`src/rtl/dff_link_arbiter_if.sv`:
```
// Requester and delivery port bundle for dff_link_arbiter.
// The slave side is the arbiter. The master side drives the requests and the output ready.
interface dff_link_arbiter_if #(
  parameter int WIDTH = 8
);
  logic             a_valid;
  logic [WIDTH-1:0] a_data;
  logic             a_ready;
  logic             b_valid;
  logic [WIDTH-1:0] b_data;
  logic             b_ready;
  logic             out_valid;
  logic [WIDTH-1:0] out_data;
  logic             out_src;
  logic             out_ready;

  modport master (
    output a_valid, a_data, b_valid, b_data, out_ready,
    input  a_ready, b_ready, out_valid, out_data, out_src
  );

  modport slave (
    input  a_valid, a_data, b_valid, b_data, out_ready,
    output a_ready, b_ready, out_valid, out_data, out_src
  );
endinterface

```
`src/rtl/dff_link_arbiter.sv`:
```
// Round-robin sharing of a 4-stage DFF delay link between two requesters.
// The output tap is selectable (1-4 stages), and the whole link stalls when the output is back-pressured.
module dff_link_arbiter #(
  parameter int WIDTH  = 8,
  parameter int STAGES = 4
) (
  input  logic                 CLK,
  input  logic                 RST,
  dff_link_arbiter_if.slave    link,
  input  logic [1:0]           cfg_depth,
  input  logic                 flush,
  output logic [1:0]           active_depth,
  output logic [2:0]           occupancy,
  output logic                 busy
);

  typedef enum logic [1:0] {ST_IDLE, ST_RUN, ST_DRAIN} state_t;

  typedef struct packed {
    logic             v;
    logic             src;
    logic [WIDTH-1:0] data;
  } stage_t;

  stage_t     s_q [STAGES];
  stage_t     s_d [STAGES];
  state_t     state_q, state_d;
  logic       rr_ptr_q, rr_ptr_d;
  logic [1:0] active_depth_q, active_depth_d;

  logic       advance;
  logic       can_grant;
  logic       grant_a;
  logic       grant_b;
  logic       grant_any;
  logic [2:0] occ;

  // The whole link freezes only when the tap holds a byte that downstream refuses.
  assign advance   = !(s_q[active_depth_q].v && !link.out_ready);
  assign can_grant = advance && (state_q != ST_DRAIN) && !flush && !RST;
  assign grant_a   = can_grant && link.a_valid && (!link.b_valid || !rr_ptr_q);
  assign grant_b   = can_grant && link.b_valid && (!link.a_valid ||  rr_ptr_q);
  assign grant_any = grant_a || grant_b;

  assign link.a_ready   = grant_a;
  assign link.b_ready   = grant_b;
  assign link.out_valid = s_q[active_depth_q].v;
  assign link.out_data  = s_q[active_depth_q].data;
  assign link.out_src   = s_q[active_depth_q].src;

  always_comb begin
    occ = '0;
    for (int k = 0; k < STAGES; k++) begin
      occ = occ + 3'(s_q[k].v);
    end
  end

  assign occupancy    = occ;
  assign active_depth = active_depth_q;
  assign busy         = (state_q != ST_IDLE);

  always_comb begin
    for (int k = 0; k < STAGES; k++) begin
      s_d[k] = s_q[k];
    end
    if (advance) begin
      s_d[0].v    = grant_any;
      s_d[0].src  = grant_b;
      s_d[0].data = grant_b ? link.b_data : link.a_data;
      // Stages past the tap never carry a live byte.
      for (int k = 1; k < STAGES; k++) begin
        if (k <= int'(active_depth_q)) begin
          s_d[k] = s_q[k-1];
        end else begin
          s_d[k].v = 1'b0;
        end
      end
    end
    if (flush) begin
      for (int k = 0; k < STAGES; k++) begin
        s_d[k].v = 1'b0;
      end
    end
  end

  always_comb begin
    state_d        = state_q;
    rr_ptr_d       = rr_ptr_q;
    active_depth_d = active_depth_q;
    if (grant_a) begin
      rr_ptr_d = 1'b1;
    end else if (grant_b) begin
      rr_ptr_d = 1'b0;
    end
    case (state_q)
      ST_IDLE: begin
        // A grant keeps the old depth so the new byte exits at the depth it entered with.
        if (grant_any) begin
          state_d = ST_RUN;
        end else if (cfg_depth != active_depth_q) begin
          active_depth_d = cfg_depth;
        end
      end
      ST_RUN: begin
        if (cfg_depth != active_depth_q) begin
          state_d = ST_DRAIN;
        end else if ((occ == 3'd0) && !grant_any) begin
          state_d = ST_IDLE;
        end
      end
      ST_DRAIN: begin
        if (occ == 3'd0) begin
          active_depth_d = cfg_depth;
          state_d        = ST_IDLE;
        end
      end
      default: state_d = ST_IDLE;
    endcase
    if (flush) begin
      state_d = ST_IDLE;
    end
  end

  always_ff @(posedge CLK) begin
    if (RST) begin
      for (int k = 0; k < STAGES; k++) begin
        s_q[k] <= '0;
      end
      state_q        <= ST_IDLE;
      rr_ptr_q       <= 1'b0;
      active_depth_q <= 2'd3;
    end else begin
      for (int k = 0; k < STAGES; k++) begin
        s_q[k] <= s_d[k];
      end
      state_q        <= state_d;
      rr_ptr_q       <= rr_ptr_d;
      active_depth_q <= active_depth_d;
    end
  end

endmodule

```
`src/flat_wrapper.sv`:
```
// flat-port wrapper written by rule: the top's interface ports become plain ports
module dff_link_arbiter_flat 
#(
  parameter int WIDTH  = 8,
  parameter int STAGES = 4
)
  (CLK, RST, cfg_depth, flush, active_depth, occupancy, busy, link_a_valid, link_a_data, link_b_valid, link_b_data, link_out_ready, link_a_ready, link_b_ready, link_out_valid, link_out_data, link_out_src);
  dff_link_arbiter_if #(.WIDTH(WIDTH)) link_i ();
  input  logic CLK;
  input  logic RST;
  input  logic [1:0] cfg_depth;
  input  logic flush;
  output logic [1:0] active_depth;
  output logic [2:0] occupancy;
  output logic busy;
  input wire logic [$bits(link_i.a_valid)-1:0] link_a_valid;
  input wire logic [$bits(link_i.a_data)-1:0] link_a_data;
  input wire logic [$bits(link_i.b_valid)-1:0] link_b_valid;
  input wire logic [$bits(link_i.b_data)-1:0] link_b_data;
  input wire logic [$bits(link_i.out_ready)-1:0] link_out_ready;
  output wire logic [$bits(link_i.a_ready)-1:0] link_a_ready;
  output wire logic [$bits(link_i.b_ready)-1:0] link_b_ready;
  output wire logic [$bits(link_i.out_valid)-1:0] link_out_valid;
  output wire logic [$bits(link_i.out_data)-1:0] link_out_data;
  output wire logic [$bits(link_i.out_src)-1:0] link_out_src;
  assign link_i.a_valid = link_a_valid;
  assign link_i.a_data = link_a_data;
  assign link_i.b_valid = link_b_valid;
  assign link_i.b_data = link_b_data;
  assign link_i.out_ready = link_out_ready;
  assign link_a_ready = link_i.a_ready;
  assign link_b_ready = link_i.b_ready;
  assign link_out_valid = link_i.out_valid;
  assign link_out_data = link_i.out_data;
  assign link_out_src = link_i.out_src;
  dff_link_arbiter #(.WIDTH(WIDTH), .STAGES(STAGES)) u_core (.CLK(CLK), .RST(RST), .link(link_i), .cfg_depth(cfg_depth), .flush(flush), .active_depth(active_depth), .occupancy(occupancy), .busy(busy));
endmodule
```
`config.mk`:
```
export PLATFORM = asap7
export DESIGN_NAME = dff_link_arbiter_flat
export DESIGN_NICKNAME = d
export VERILOG_FILES = /design/src/rtl/dff_link_arbiter_if.sv /design/src/rtl/dff_link_arbiter.sv /design/src/flat_wrapper.sv
export SDC_FILE = /design/constraint.sdc
export NUM_CORES = 1
export LEC_CHECK = 0
export ABC_AREA = 1
export BUFFER_PORTS_ARGS = -buffer_cell BUFx4_ASAP7_75t_R
export CAP_MARGIN = 5
export CORE_AREA = 0.8 0.8 10.5 10.7
export CORNER = TC
export DETAILED_ROUTE_END_ITERATION = 10
export DIE_AREA = 0 0 11.3 11.5
export SETUP_SLACK_MARGIN = 20.0
export SYNTH_ARGS = -nofsm -noshare
export SYNTH_HDL_FRONTEND = slang
export SYNTH_SLANG_ARGS = --single-unit
```
`constraint.sdc`:
```
# times in ps, capacitances in fF
create_clock -name CLK -period 315 [get_ports CLK]
set_input_delay 47.25 -clock CLK [delete_from_list [all_inputs] [get_ports CLK]]
set_output_delay 47.25 -clock CLK [all_outputs]
set_load 0.5 [all_outputs]
```
`asap7_excerpts/config.mk`:
```
# From asap7/config.mk (excerpt)
# The design's config.mk overrides what is set with ?=.
export DONT_USE_CELLS          = *x1p*_ASAP7* *xp*_ASAP7*
export DONT_USE_CELLS          += SDF* ICG*
export IO_PLACER_H             ?= M4
export IO_PLACER_V             ?= M5
export MIN_ROUTING_LAYER       ?= M2
export MIN_CLK_ROUTING_LAYER   ?= M4
export MAX_ROUTING_LAYER       ?= M7
```
`asap7_excerpts/tech.lef`:
```
# From asap7/lef/asap7_tech_1x_201209.lef (excerpt)
LAYER M1
  TYPE ROUTING ;
  DIRECTION VERTICAL ;
  PITCH 0.036 ;
  WIDTH 0.018 ;
END M1
LAYER M2
  TYPE ROUTING ;
  DIRECTION HORIZONTAL ;
  WIDTH 0.018 ;
  PITCH 0.045 0.036 ;
END M2
LAYER M3
  TYPE ROUTING ;
  DIRECTION VERTICAL ;
  PITCH 0.036 ;
  WIDTH 0.018 ;
END M3
LAYER M4
  TYPE ROUTING ;
  DIRECTION HORIZONTAL ;
  PITCH 0.048 ;
  WIDTH 0.024 ;
END M4
LAYER M5
  TYPE ROUTING ;
  DIRECTION VERTICAL ;
  PITCH 0.048 ;
  WIDTH 0.024 ;
END M5
LAYER M6
  TYPE ROUTING ;
  DIRECTION HORIZONTAL ;
  PITCH 0.064 ;
  WIDTH 0.032 ;
END M6
LAYER M7
  TYPE ROUTING ;
  DIRECTION VERTICAL ;
  PITCH 0.064 ;
  WIDTH 0.032 ;
  TYPE ROUTING ;
  DIRECTION VERTICAL ;
END M7
# From asap7/lef/asap7sc7p5t_28_R_1x_220121a.lef (excerpt)
SITE asap7sc7p5t
  CLASS CORE ;
  SIZE 0.054 BY 0.270 ;
END asap7sc7p5t
```
`asap7_excerpts/setRC.tcl`:
```
# From asap7/setRC.tcl (excerpt)
# kohm/um and fF/um, for estimates until the routed wires are extracted.
set_layer_rc -layer M2 -resistance 4.62311E-02 -capacitance 1.84542E-01
set_layer_rc -layer M3 -resistance 3.63251E-02 -capacitance 1.53955E-01
set_layer_rc -layer M4 -resistance 2.03083E-02 -capacitance 1.89434E-01
set_layer_rc -layer M5 -resistance 1.93005E-02 -capacitance 1.71593E-01
set_layer_rc -layer M6 -resistance 1.18619E-02 -capacitance 1.76146E-01
set_layer_rc -layer M7 -resistance 1.25311E-02 -capacitance 1.47030E-01
set_wire_rc -signal -resistance 3.23151E-02 -capacitance 1.73323E-01
set_wire_rc -clock -resistance 5.13971E-02 -capacitance 1.44549E-01
```
`asap7_excerpts/cells.lib`:
```
/* Parts of the Liberty data used for synthesis and timing (excerpt, values as in the source). It
   holds, for a selection of cell families, the type with the most total area after synthesis of run
   1. It also covers part of the worst setup path after synthesis of run 1. Delay tables are given
   for some arcs of that path, cut to the rows and columns near its slews and loads. Of an arc's
   conditions, only those that set its delay on the path are kept. All files have the units and
   conditions of the first. Everything else is left out. */
/* asap7/lib/NLDM/asap7sc7p5t_AO_RVT_TT_nldm_211120.lib.gz */
library (asap7sc7p5t_AO_RVT_TT_nldm_211120) {
  delay_model : table_lookup;
  capacitive_load_unit (1,ff);
  leakage_power_unit : "1pW";
  time_unit : "1ps";
  voltage_unit : "1V";
  nom_temperature : 25;
  nom_voltage : 0.7;
  operating_conditions (PVT_0P7V_25C) {
    process : 1;
    temperature : 25;
    voltage : 0.7;
  }
  lu_table_template (delay_template_7x7_x1) {
    variable_1 : input_net_transition;
    variable_2 : total_output_net_capacitance;
  }
  cell (AO21x1_ASAP7_75t_R) {
    area : 0.08748;
    leakage_power () {
      value : 121.333;
    }
    pin (Y) {
      direction : output;
      function : "(A1 * A2) + (B)";
    }
    pin (A1) {
      direction : input;
      capacitance : 0.556025;
    }
    pin (A2) {
      direction : input;
      capacitance : 0.57002;
    }
    pin (B) {
      direction : input;
      capacitance : 0.570737;
    }
  }
  cell (AOI21x1_ASAP7_75t_R) {
    area : 0.11664;
    pin (Y) {
      direction : output;
      function : "(!A1 * !B) + (!A2 * !B)";
      timing () {
        related_pin : "A2";
        timing_sense : negative_unate;
        timing_type : combinational;
        cell_rise (delay_template_7x7_x1) {
          index_1 ("10, 20, 40");
          index_2 ("0.36, 0.72");
          values ( \
            "10.205, 11.6247", \
            "12.4691, 14.1163", \
            "15.6743, 17.6764" \
          );
        }
      }
    }
    pin (A1) {
      direction : input;
      capacitance : 1.11252;
    }
    pin (A2) {
      direction : input;
      capacitance : 0.963289;
    }
    pin (B) {
      direction : input;
      capacitance : 1.13437;
    }
  }
}
/* asap7/lib/NLDM/asap7sc7p5t_INVBUF_RVT_TT_nldm_220122.lib.gz */
library (asap7sc7p5t_INVBUF_RVT_TT_nldm_211120) {
  lu_table_template (delay_template_7x7_x1) {
    variable_1 : input_net_transition;
    variable_2 : total_output_net_capacitance;
  }
  cell (BUFx3_ASAP7_75t_R) {
    area : 0.08748;
    pin (Y) {
      direction : output;
      function : "A";
      timing () {
        related_pin : "A";
        timing_sense : positive_unate;
        timing_type : combinational;
        cell_fall (delay_template_7x7_x1) {
          index_1 ("20, 40");
          index_2 ("5.76, 11.52");
          values ( \
            "27.9728, 34.4761", \
            "34.4179, 41.1153" \
          );
        }
      }
    }
    pin (A) {
      direction : input;
      capacitance : 0.62959;
    }
  }
  cell (INVx1_ASAP7_75t_R) {
    area : 0.04374;
    leakage_power () {
      value : 51.1588;
    }
    pin (Y) {
      direction : output;
      function : "!A";
    }
    pin (A) {
      direction : input;
      capacitance : 0.619928;
    }
  }
}
/* asap7/lib/NLDM/asap7sc7p5t_OA_RVT_TT_nldm_211120.lib.gz */
library (asap7sc7p5t_OA_RVT_TT_nldm_211120) {
  lu_table_template (delay_template_7x7_x1) {
    variable_1 : input_net_transition;
    variable_2 : total_output_net_capacitance;
  }
  cell (OA21x2_ASAP7_75t_R) {
    area : 0.10206;
    leakage_power () {
      value : 177.822;
    }
    pin (Y) {
      direction : output;
      function : "(A1 * B) + (A2 * B)";
      timing () {
        related_pin : "B";
        timing_sense : positive_unate;
        timing_type : combinational;
        when : "(A1 * !A2)";
        cell_rise (delay_template_7x7_x1) {
          index_1 ("20, 40, 80");
          index_2 ("1.44, 2.88");
          values ( \
            "25.2324, 28.9025", \
            "29.2952, 33.0099", \
            "35.3927, 39.2085" \
          );
        }
      }
    }
    pin (A1) {
      direction : input;
      capacitance : 0.554684;
    }
    pin (A2) {
      direction : input;
      capacitance : 0.584891;
    }
    pin (B) {
      direction : input;
      capacitance : 0.572654;
    }
  }
}
/* asap7/lib/NLDM/asap7sc7p5t_SEQ_RVT_TT_nldm_220123.lib */
library (asap7sc7p5t_SEQ_RVT_TT_nldm_220123) {
  lu_table_template (delay_template_7x7) {
    variable_1 : input_net_transition;
    variable_2 : total_output_net_capacitance;
  }
  cell (DFFHQNx1_ASAP7_75t_R) {
    area : 0.2916;
    leakage_power () {
      value : 229.737;
    }
    pin (QN) {
      direction : output;
      function : "IQN";
      timing () {
        related_pin : "CLK";
        timing_sense : non_unate;
        timing_type : rising_edge;
        cell_fall (delay_template_7x7) {
          index_1 ("5, 10");
          index_2 ("0.72, 1.44, 2.88");
          values ( \
            "45.3965, 50.6291, 58.9449", \
            "47.1353, 52.3665, 60.6831" \
          );
        }
      }
    }
    pin (CLK) {
      direction : input;
      capacitance : 0.474736;
    }
    pin (D) {
      direction : input;
      capacitance : 0.558822;
    }
    ff (IQN,IQNN) {
      clocked_on : "CLK";
      next_state : "!D";
    }
  }
}
/* asap7/lib/NLDM/asap7sc7p5t_SIMPLE_RVT_TT_nldm_211120.lib.gz */
library (asap7sc7p5t_SIMPLE_RVT_TT_nldm_211120) {
  lu_table_template (delay_template_7x7_x1) {
    variable_1 : input_net_transition;
    variable_2 : total_output_net_capacitance;
  }
  cell (NAND2x1_ASAP7_75t_R) {
    area : 0.08748;
    leakage_power () {
      value : 91.2355;
    }
    pin (Y) {
      direction : output;
      function : "(!A) + (!B)";
    }
    pin (A) {
      direction : input;
      capacitance : 0.990183;
    }
    pin (B) {
      direction : input;
      capacitance : 0.990331;
    }
  }
  cell (NAND2x2_ASAP7_75t_R) {
    area : 0.1458;
    pin (Y) {
      direction : output;
      function : "(!A) + (!B)";
      timing () {
        related_pin : "B";
        timing_sense : negative_unate;
        timing_type : combinational;
        cell_rise (delay_template_7x7_x1) {
          index_1 ("5, 10, 20");
          index_2 ("2.88, 5.76");
          values ( \
            "11.6375, 17.5814", \
            "13.3457, 19.2224", \
            "16.9193, 22.8014" \
          );
        }
        cell_fall (delay_template_7x7_x1) {
          index_1 ("10, 20, 40");
          index_2 ("1.44, 2.88, 5.76");
          values ( \
            "8.28015, 10.4692, 14.6821", \
            "10.3667, 13.2746, 17.8812", \
            "13.0418, 17.0663, 23.338" \
          );
        }
      }
    }
    pin (A) {
      direction : input;
      capacitance : 1.92205;
    }
    pin (B) {
      direction : input;
      capacitance : 2.03952;
    }
  }
  cell (NOR2x2_ASAP7_75t_R) {
    area : 0.1458;
    pin (Y) {
      direction : output;
      function : "(!A * !B)";
      timing () {
        related_pin : "B";
        timing_sense : negative_unate;
        timing_type : combinational;
        cell_rise (delay_template_7x7_x1) {
          index_1 ("20, 40");
          index_2 ("2.88, 5.76");
          values ( \
            "16.01, 21.7877", \
            "20.4957, 27.949" \
          );
        }
      }
    }
    pin (A) {
      direction : input;
      capacitance : 1.93079;
    }
    pin (B) {
      direction : input;
      capacitance : 2.05083;
    }
  }
}
```
The excerpt's cells in the synthesized netlist of run 1
{"lib_cell": "DFFHQNx1", "n": 47, "total_area_um2": 13.705}
{"lib_cell": "AO21x1", "n": 57, "total_area_um2": 4.986}
{"lib_cell": "AOI21x1", "n": 32, "total_area_um2": 3.732}
{"lib_cell": "OA21x2", "n": 14, "total_area_um2": 1.429}
{"lib_cell": "NAND2x1", "n": 16, "total_area_um2": 1.400}
{"lib_cell": "INVx1", "n": 25, "total_area_um2": 1.094}
{"lib_cell": "BUFx3", "n": 5, "total_area_um2": 0.437}
{"lib_cell": "NOR2x2", "n": 3, "total_area_um2": 0.437}
{"lib_cell": "NAND2x2", "n": 2, "total_area_um2": 0.292}
{"lib_cell": "other types (17)", "n": 85, "total_area_um2": 9.521}
{"lib_cell": "total", "n": 286, "total_area_um2": 37.033}

Worst setup path after synthesis of run 1, arc by arc
Ideal clock, no wire load.
{"block": "synth_launch", "kind": "reg-to-reg", "launch_clk_at_ps": 0.0}
{"lib_cell": "DFFHQNx1", "pins": "CLK->QN", "edge_in_out": "rise->fall", "in_slew_ps": 0.0, "fanout": 3, "load_fF": 2.77, "cell_delay_ps": 56.6}
{"lib_cell": "BUFx3", "pins": "A->Y", "edge_in_out": "fall->fall", "in_slew_ps": 34.2, "fanout": 10, "load_fF": 6.04, "cell_delay_ps": 32.9}
{"lib_cell": "OAI21x1", "pins": "A2->Y", "edge_in_out": "fall->rise", "in_slew_ps": 18.6, "fanout": 1, "load_fF": 2.05, "cell_delay_ps": 19.2}
{"lib_cell": "NOR2x2", "pins": "B->Y", "edge_in_out": "rise->fall", "in_slew_ps": 34.0, "fanout": 2, "load_fF": 3.36, "cell_delay_ps": 19.3}
{"lib_cell": "NOR2x2", "pins": "B->Y", "edge_in_out": "fall->rise", "in_slew_ps": 20.3, "fanout": 3, "load_fF": 3.50, "cell_delay_ps": 17.3}
{"lib_cell": "NAND2x2", "pins": "B->Y", "edge_in_out": "rise->fall", "in_slew_ps": 22.2, "fanout": 5, "load_fF": 3.88, "cell_delay_ps": 15.4}
{"lib_cell": "NAND2x2", "pins": "B->Y", "edge_in_out": "fall->rise", "in_slew_ps": 18.5, "fanout": 3, "load_fF": 3.21, "cell_delay_ps": 17.1}
{"lib_cell": "NOR2x2", "pins": "B->Y", "edge_in_out": "rise->fall", "in_slew_ps": 24.0, "fanout": 10, "load_fF": 9.45, "cell_delay_ps": 27.4}
{"lib_cell": "BUFx6f", "pins": "A->Y", "edge_in_out": "fall->fall", "in_slew_ps": 43.3, "fanout": 10, "load_fF": 6.23, "cell_delay_ps": 30.6}
{"lib_cell": "AOI21x1", "pins": "A2->Y", "edge_in_out": "fall->rise", "in_slew_ps": 13.0, "fanout": 1, "load_fF": 0.57, "cell_delay_ps": 11.8}
{"lib_cell": "OA21x2", "pins": "B->Y", "edge_in_out": "rise->rise", "in_slew_ps": 20.3, "fanout": 1, "load_fF": 0.56, "cell_delay_ps": 23.0}
{"block": "synth_capture", "t_arrival_ps": 270.7, "t_required_ps": 297.5, "slack_ps": 26.8}

==> summary.txt, run 1 <==
Register area share after synthesis = 37.01%
Die Y = 11.50 µm
Total wire length = 709 µm
FF-to-FF End = u_core.s_q[3][0]
Final setup fails = 11
Number of CTS-inserted buffers = 5
Most instantiated library cell after synthesis = AO21x1
PD cells = 12140 nW/µm²
Core ar. = 93.95 µm²
Routed vias/inst = 6.297
Crit-path cells = BUFx3, OAI21x1, NOR2x1, NOR2x2, AOI21x1, AND3x4, BUFx6f
DR vias = 2689
Hold path start = link_a_data[1]
Post-synth top area share = 37.01%
Gr ovfl total = 0
Routability Congestion = 0.5264
Slew @ Worst Pin = 135.4 ps
Period utilization = 101.4%
Leakage = 43.32 nW
Area grow syn2layout = 28.74%
Setup slack, reg-to-reg = 6 ps
Filler cell count = 479
Rows = 36
Synth area leaders = DFFHQNx1 37%, AO21x1 13%, AOI21x1 10%
Antenna Nets Post-Route = 0
Total GRT Usage = 6.727%
Worst Path Max Fanout = 3
Unrepaired setup endpoints after global routing = true
Post-DP HPWL = 508.2 µm
Final net count = 379
Final Core Density = 50.74%
Synth cell count leaders = 57 x AO21x1, 47 x DFFHQNx1, 32 x AOI21x1
Wire per inst = 1.660 µm
Register bit total from synthesis = 47
Initial core utilization = 39.42%
Width of the die = 11.30 µm
Max cap viols = 0
First-pass GRT wire length = 1.163 mm
Worst min-delay path category = input port to flip-flop
Synth Warn # = 1
Vias in the first global route = 2649
Worst Reg-to-Reg Cells = 11
Total Power = 0.5789 mW
Layout Skew = 7.772 ps
Slew margin rel. = 57.69%
Top Ports = 42
Netlist area before placement = 37.03 µm²
DRT Pass-1 Iters = 3
Share of layout cells above drive strength 1 = 36.90%
Failing checks = setup timing
Critical path startpoint category = flip-flop
CTS tree = done
Maximum clock frequency = 3130 MHz
IO Port Bufs = 41
Ys async rst share = 0%
Pin count of the biggest net entering global routing = 40
Post-Syn Area per Cell = 0.1295 µm²
Pins Over Slew Limit = 0
Leading area contributor after synthesis = DFFHQNx1
Count of cell types in the netlist = 26
# H-tree levels = 2
Final WS setup = -4.453 ps
Slowest CP cell = DFFHQNx1
CTS Buffer Depth = 2
Final hold viol count = 0
Status = finished, violations left
Clock sinks = 47
Synth Instances = 286
Setup_tns = -21.76 ps
Net Count, Synth = 311
Slowest stage delay, CP = 71 ps
Clock Pin Slew Worst Setup and Hold Paths = 48 ps
Die ar. = 130.0 µm²
Required time worst endpoint = 268 ps
Post-DP Area = 43.24 µm²
WS Path Type = flip-flop to output port
Setup crit end kind = output port
CTS root buf = BUFx2
# diodes = 0
Initial DRC count = 60
Drt drc = 0
Fin area = 47.68 µm²
Peak supply drop = 3.584 mV
Crit path capture = link_b_ready
Top_reg_cell synth = DFFHQNx1
WP data arrival = 272 ps
Minimum clock period = 319.5 ps
Skew-Pair Late Insertion Delay = 60 ps
-- kinds of logic (layout without fill, tap and decap cells) --
kind of cell	count (synthesis)	count (layout)	synth area share (%)
AOI/OAI and AO/OA	136	136	39.53
and+or+nand+nor	51	51	13.39
DFF	47	47	37.01
buffers and inverters	47	116	7.795
xor gates and xnor gates	4	4	1.732
adders and majority gates	1	1	0.5512
-- cell usage in the layout, fill, tap and decap left out, types with 9 or more instances in the layout --
master     n
AO21x1    57
DFFHQNx1  47
BUFx4     37
AOI21x1   32
BUFx3     27
INVx1     23
NAND2x1   16
OA21x2    14
NOR2x1    12
OAI21x1   12
BUFx6f    12
AOI211x1  10
OA211x2    9
-- cell type report --
cell class / count / area, µm² / area share, %
sequential: 47 / 13.71 / 28.75
clock inverter: 2 / 0.3937 / 0.8257
multi-input combinational: 192 / 20.56 / 43.12
inverter: 27 / 1.268 / 2.661
tap: 72 / 2.100 / 4.404
clock buffer: 6 / 0.8019 / 1.682
timing repair buffer: 81 / 8.850 / 18.56
-- flip-flops by register name, summed over array words and instances, names as in the netlist, named ones only --
signal               flops
u_core.rr_ptr_q          1
u_core.state_q           2
u_core.s_q              40
u_core.active_depth      2
-- power by group --
group	leakage [nW]	total [mW]	switching, mW	internal (mW)
Sequential	10.6	0.235	0.0210	0.214
Clock	1.28	0.116	0.0642	0.0515
Combinational	31.5	0.228	0.103	0.125
-- timing repair --
item	in CTS	in global routing
gates resized for setup	13	20
setup buffers	12	8
pin swaps	20	16
endpoints found under the setup margin	34	49
cloned	0	3
hold buffers	0	0
endpoints found under the hold margin	0	0
-- worst min path at each step --
stage                             to  slack [ps]  depth (start not counted)
floorplan           u_core.s_q[0][0]          55                          2
global placement    u_core.s_q[2][2]          59                          1
detailed placement  u_core.s_q[2][8]          59                          1
CTS                 u_core.s_q[0][0]           9                          3
global route        u_core.s_q[0][1]           7                          3
finish              u_core.s_q[0][1]          10                          3
-- through the flow --
step | instances | worst slack [ps] | hold WS, ps
after global routing | 427 | -18.32 | 7.174
final | 427 | -4.453 | 10.23
after CTS | 416 | -8.950 | 8.878
after detailed placement | 396 | 16.94 | 58.75
after floorplan | 286 | 26.81 | 55.40
after global placement | 396 | 20.11 | 58.59
-- critical path, delay by kind of cell, from the launching register on --
| family | cells | cell delay, ps |
|---|---|---|
| compound gates | 2 | 32 |
| buf+inv | 2 | 40 |
| flops | 1 | 71 |
| simple gates | 3 | 69 |
-- per-layer routing --
| layer | global-route usage, % | vias to the layer above | routed length [µm] |
|---|---|---|---|
| M7 | 0 | - | 0 |
| M3 | 12.77 | 92 | 344 |
| M2 | 16.14 | 1455 | 303 |
| M6 | 0 | 0 | 0 |
| M1 | - | 1123 | - |
| M5 | 1.737 | 0 | 16 |
| M4 | 2.370 | 19 | 45 |
No activity file was read; power rests on OpenSTA's default activity.
==> inputs of run 2 (changes only) <==
BUFFER_PORTS_ARGS = default   (was -buffer_cell BUFx4_ASAP7_75t_R)
DONT_BUFFER_PORTS = 1   (was default)
==> run 2 against run 1 <==
The flow still finishes with violations (setup timing). Worst hold slack worse by 5.2 ps. Fmax down 3.0%. Non-clock buffer count down 35. First-iteration DRC count up 1.7%. Global-route usage down 0.16 points. Critical endpoint unchanged.
==> summary.txt, run 2 (same netlist as run 1, synthesis figures left out) <==
PD cells = 12500 nW/µm² (+2.9%)
Unrepaired setup endpoints after global routing = true
Hold worst-path end = u_core.s_q[0][2]
Final hold viol count = 0 (unchanged)
CTS Buffer Depth = 2 (unchanged)
FF-to-FF End = u_core.active_depth[1]
Hold path start = link_a_data[2]
Period utilization = 104.6% (+3.2 points)
Critical path startpoint category = flip-flop
Clock sinks = 47 (unchanged)
CTS root buf = BUFx2
Top Ports = 42 (unchanged)
Die ar. = 130.0 µm² (unchanged)
Status = finished, violations left
WP data arrival = 282 ps (+10 ps)
Total GRT Usage = 6.571% (-0.16 points)
# H-tree levels = 2 (unchanged)
Share of layout cells above drive strength 1 = 30.94% (-6.0 points)
Fin cells = 392 (-8.2%)
Routability Congestion = 0.5296 (+0.61%)
Failing checks = setup timing
Total Power = 0.5403 mW (-6.7%)
Width of the die = 11.30 µm (unchanged)
Die Y = 11.50 µm (unchanged)
Rows = 36 (unchanged)
Gr ovfl total = 0 (unchanged)
Pins Over Slew Limit = 0 (unchanged)
Area grow syn2layout = 16.73%
Initial core utilization = 39.42% (unchanged)
Final net count = 344 (-9.2%)
Antenna Nets Post-Route = 0 (unchanged)
Skew-Pair Late Insertion Delay = 57 ps (-3 ps)
Dpl ws = 10.69 ps (-6.252 ps)
Most common cell after layout, fill and taps aside = AO21x1
Hold Path Depth = 3 (unchanged)
Fin area = 43.23 µm² (-9.3%)
Worst Path Max Fanout = 6 (+3)
DR vias = 2534 (-5.8%)
IO Port Bufs = 0 (-100%)
Setup crit end kind = output port
Smallest hold slack = 5.027 ps (-5.200 ps)
Largest register FFs = 40 (unchanged)
Clock Pin Slew Worst Setup and Hold Paths = 44 ps (-4 ps)
Core ar. = 93.95 µm² (unchanged)
Total wire length = 695 µm (-2.0%)
Minimum clock period = 329.4 ps (+9.949 ps)
Post-DP HPWL = 487.2 µm (-4.1%)
# diodes = 0 (unchanged)
Most frequent cells in the layout = 57 x AO21x1, 47 x DFFHQNx1, 32 x AOI21x1
Slew margin rel. = 39.41% (-18 points)
CTS tree = done
Drt drc = 0 (unchanged)
Maximum clock frequency = 3036 MHz (-3.0%)
Final setup fails = 2 (-9)
Placed Instances = 352 (-11%)
Initial DRC count = 61 (+1.7%)
Peak supply drop = 3.566 mV (-0.50%)
Post-DP Area = 38.74 µm² (-10%)
Vias in the first global route = 2437 (-8.0%)
Routed vias/inst = 6.464 (+2.6%)
Slew @ Worst Pin = 193.9 ps (+58.51 ps)
Pin count of the biggest net entering global routing = 40 (unchanged)
WS Path Type = flip-flop to output port
Number of CTS-inserted buffers = 5 (unchanged)
Required time worst endpoint = 268 ps (about the same)
DRT Pass-1 Iters = 4 (+1)
Worst Reg-to-Reg Cells = 11 (unchanged)
First-pass GRT wire length = 1.126 mm (-3.2%)
Biggest register = u_core.s_q
Worst min-delay path category = input port to flip-flop
Wire per inst = 1.773 µm (+6.8%)
Final WS setup = -14.40 ps (-9.949 ps)
Layout Skew = 5.453 ps (-2.318 ps)
Setup slack, reg-to-reg = 15 ps (+9 ps)
Leakage = 36.61 nW (-15%)
Max cap viols = 0 (unchanged)
==> run 2: changes by cell type in the layout (fill, tap and decap cells not counted), sizes merged <==
cell     previous run  this run
BUF                87        54
CKINVDC             1         0
INV                28        27
==> run 2: layer usage <==
metal  wire length, µm  GRT usage [%]
M4                  48          2.496
M2                 297          15.41
M7                   0              0
M5                  17          1.611
M3                 331          12.67
M6                   0              0
==> run 2: power by group <==
| group | internal [mW] | switching (mW) | total, mW | leakage, nW |
|---|---|---|---|---|
| registers | 0.214 | 0.0217 | 0.236 | 10.6 |
| logic | 0.0920 | 0.0946 | 0.187 | 24.7 |
| clock network | 0.0591 | 0.0584 | 0.117 | 1.33 |
==> run 2: what timing repair did <==
action	CTS	global route
setup endpoints to repair	21	35
setup buffers	7	11
gates resized for setup	4	18
gates cloned	0	3
hold buffers	11	0
pin swaps	9	11
endpoints found under the hold margin	41	0
==> run 2: critical path, cell delays in order, from the launching register on <==
cell and delay [ps]:
DFFHQNx1 70, BUFx3 25, OAI21x1 11, NOR2x1 20, NOR2x2 21, AOI21x1 19, AND3x2 35, BUFx6f 22
==> run 2: worst max path at each step <==
stage	cells past startpoint	endpoint	slack [ps]	start
6_report	7	link_b_ready	-14	flip-flop
3_3_place_gp	9	u_core.s_q[3][9]	17	flip-flop
4_1_cts	7	link_b_ready	-11	flip-flop
3_5_place_dp	9	u_core.s_q[3][5]	11	flip-flop
5_1_grt	7	link_b_ready	-29	flip-flop
2_1_floorplan	10	u_core.s_q[3][7]	27	flip-flop
==> run 2: per-stage QoR <==
| stage | util [%] | TNS (ps) |
|---|---|---|
| after floorplan | - | 0 |
| after global placement | 41.23 | 0 |
| after detailed placement | 41.23 | 0 |
| after CTS | 44.04 | -13.12 |
| after global routing | 46.01 | -45.98 |
| final | 46.01 | -15.65 |
==> run 2: final cells by class <==
class                      count  area [µm²]
fill                         464       50.72
multi-input combinational    192       20.51
sequential                    47       13.71
timing repair buffer          46       4.607
tap                           72       2.100
inverter                      27       1.268
clock buffer                   8       1.035
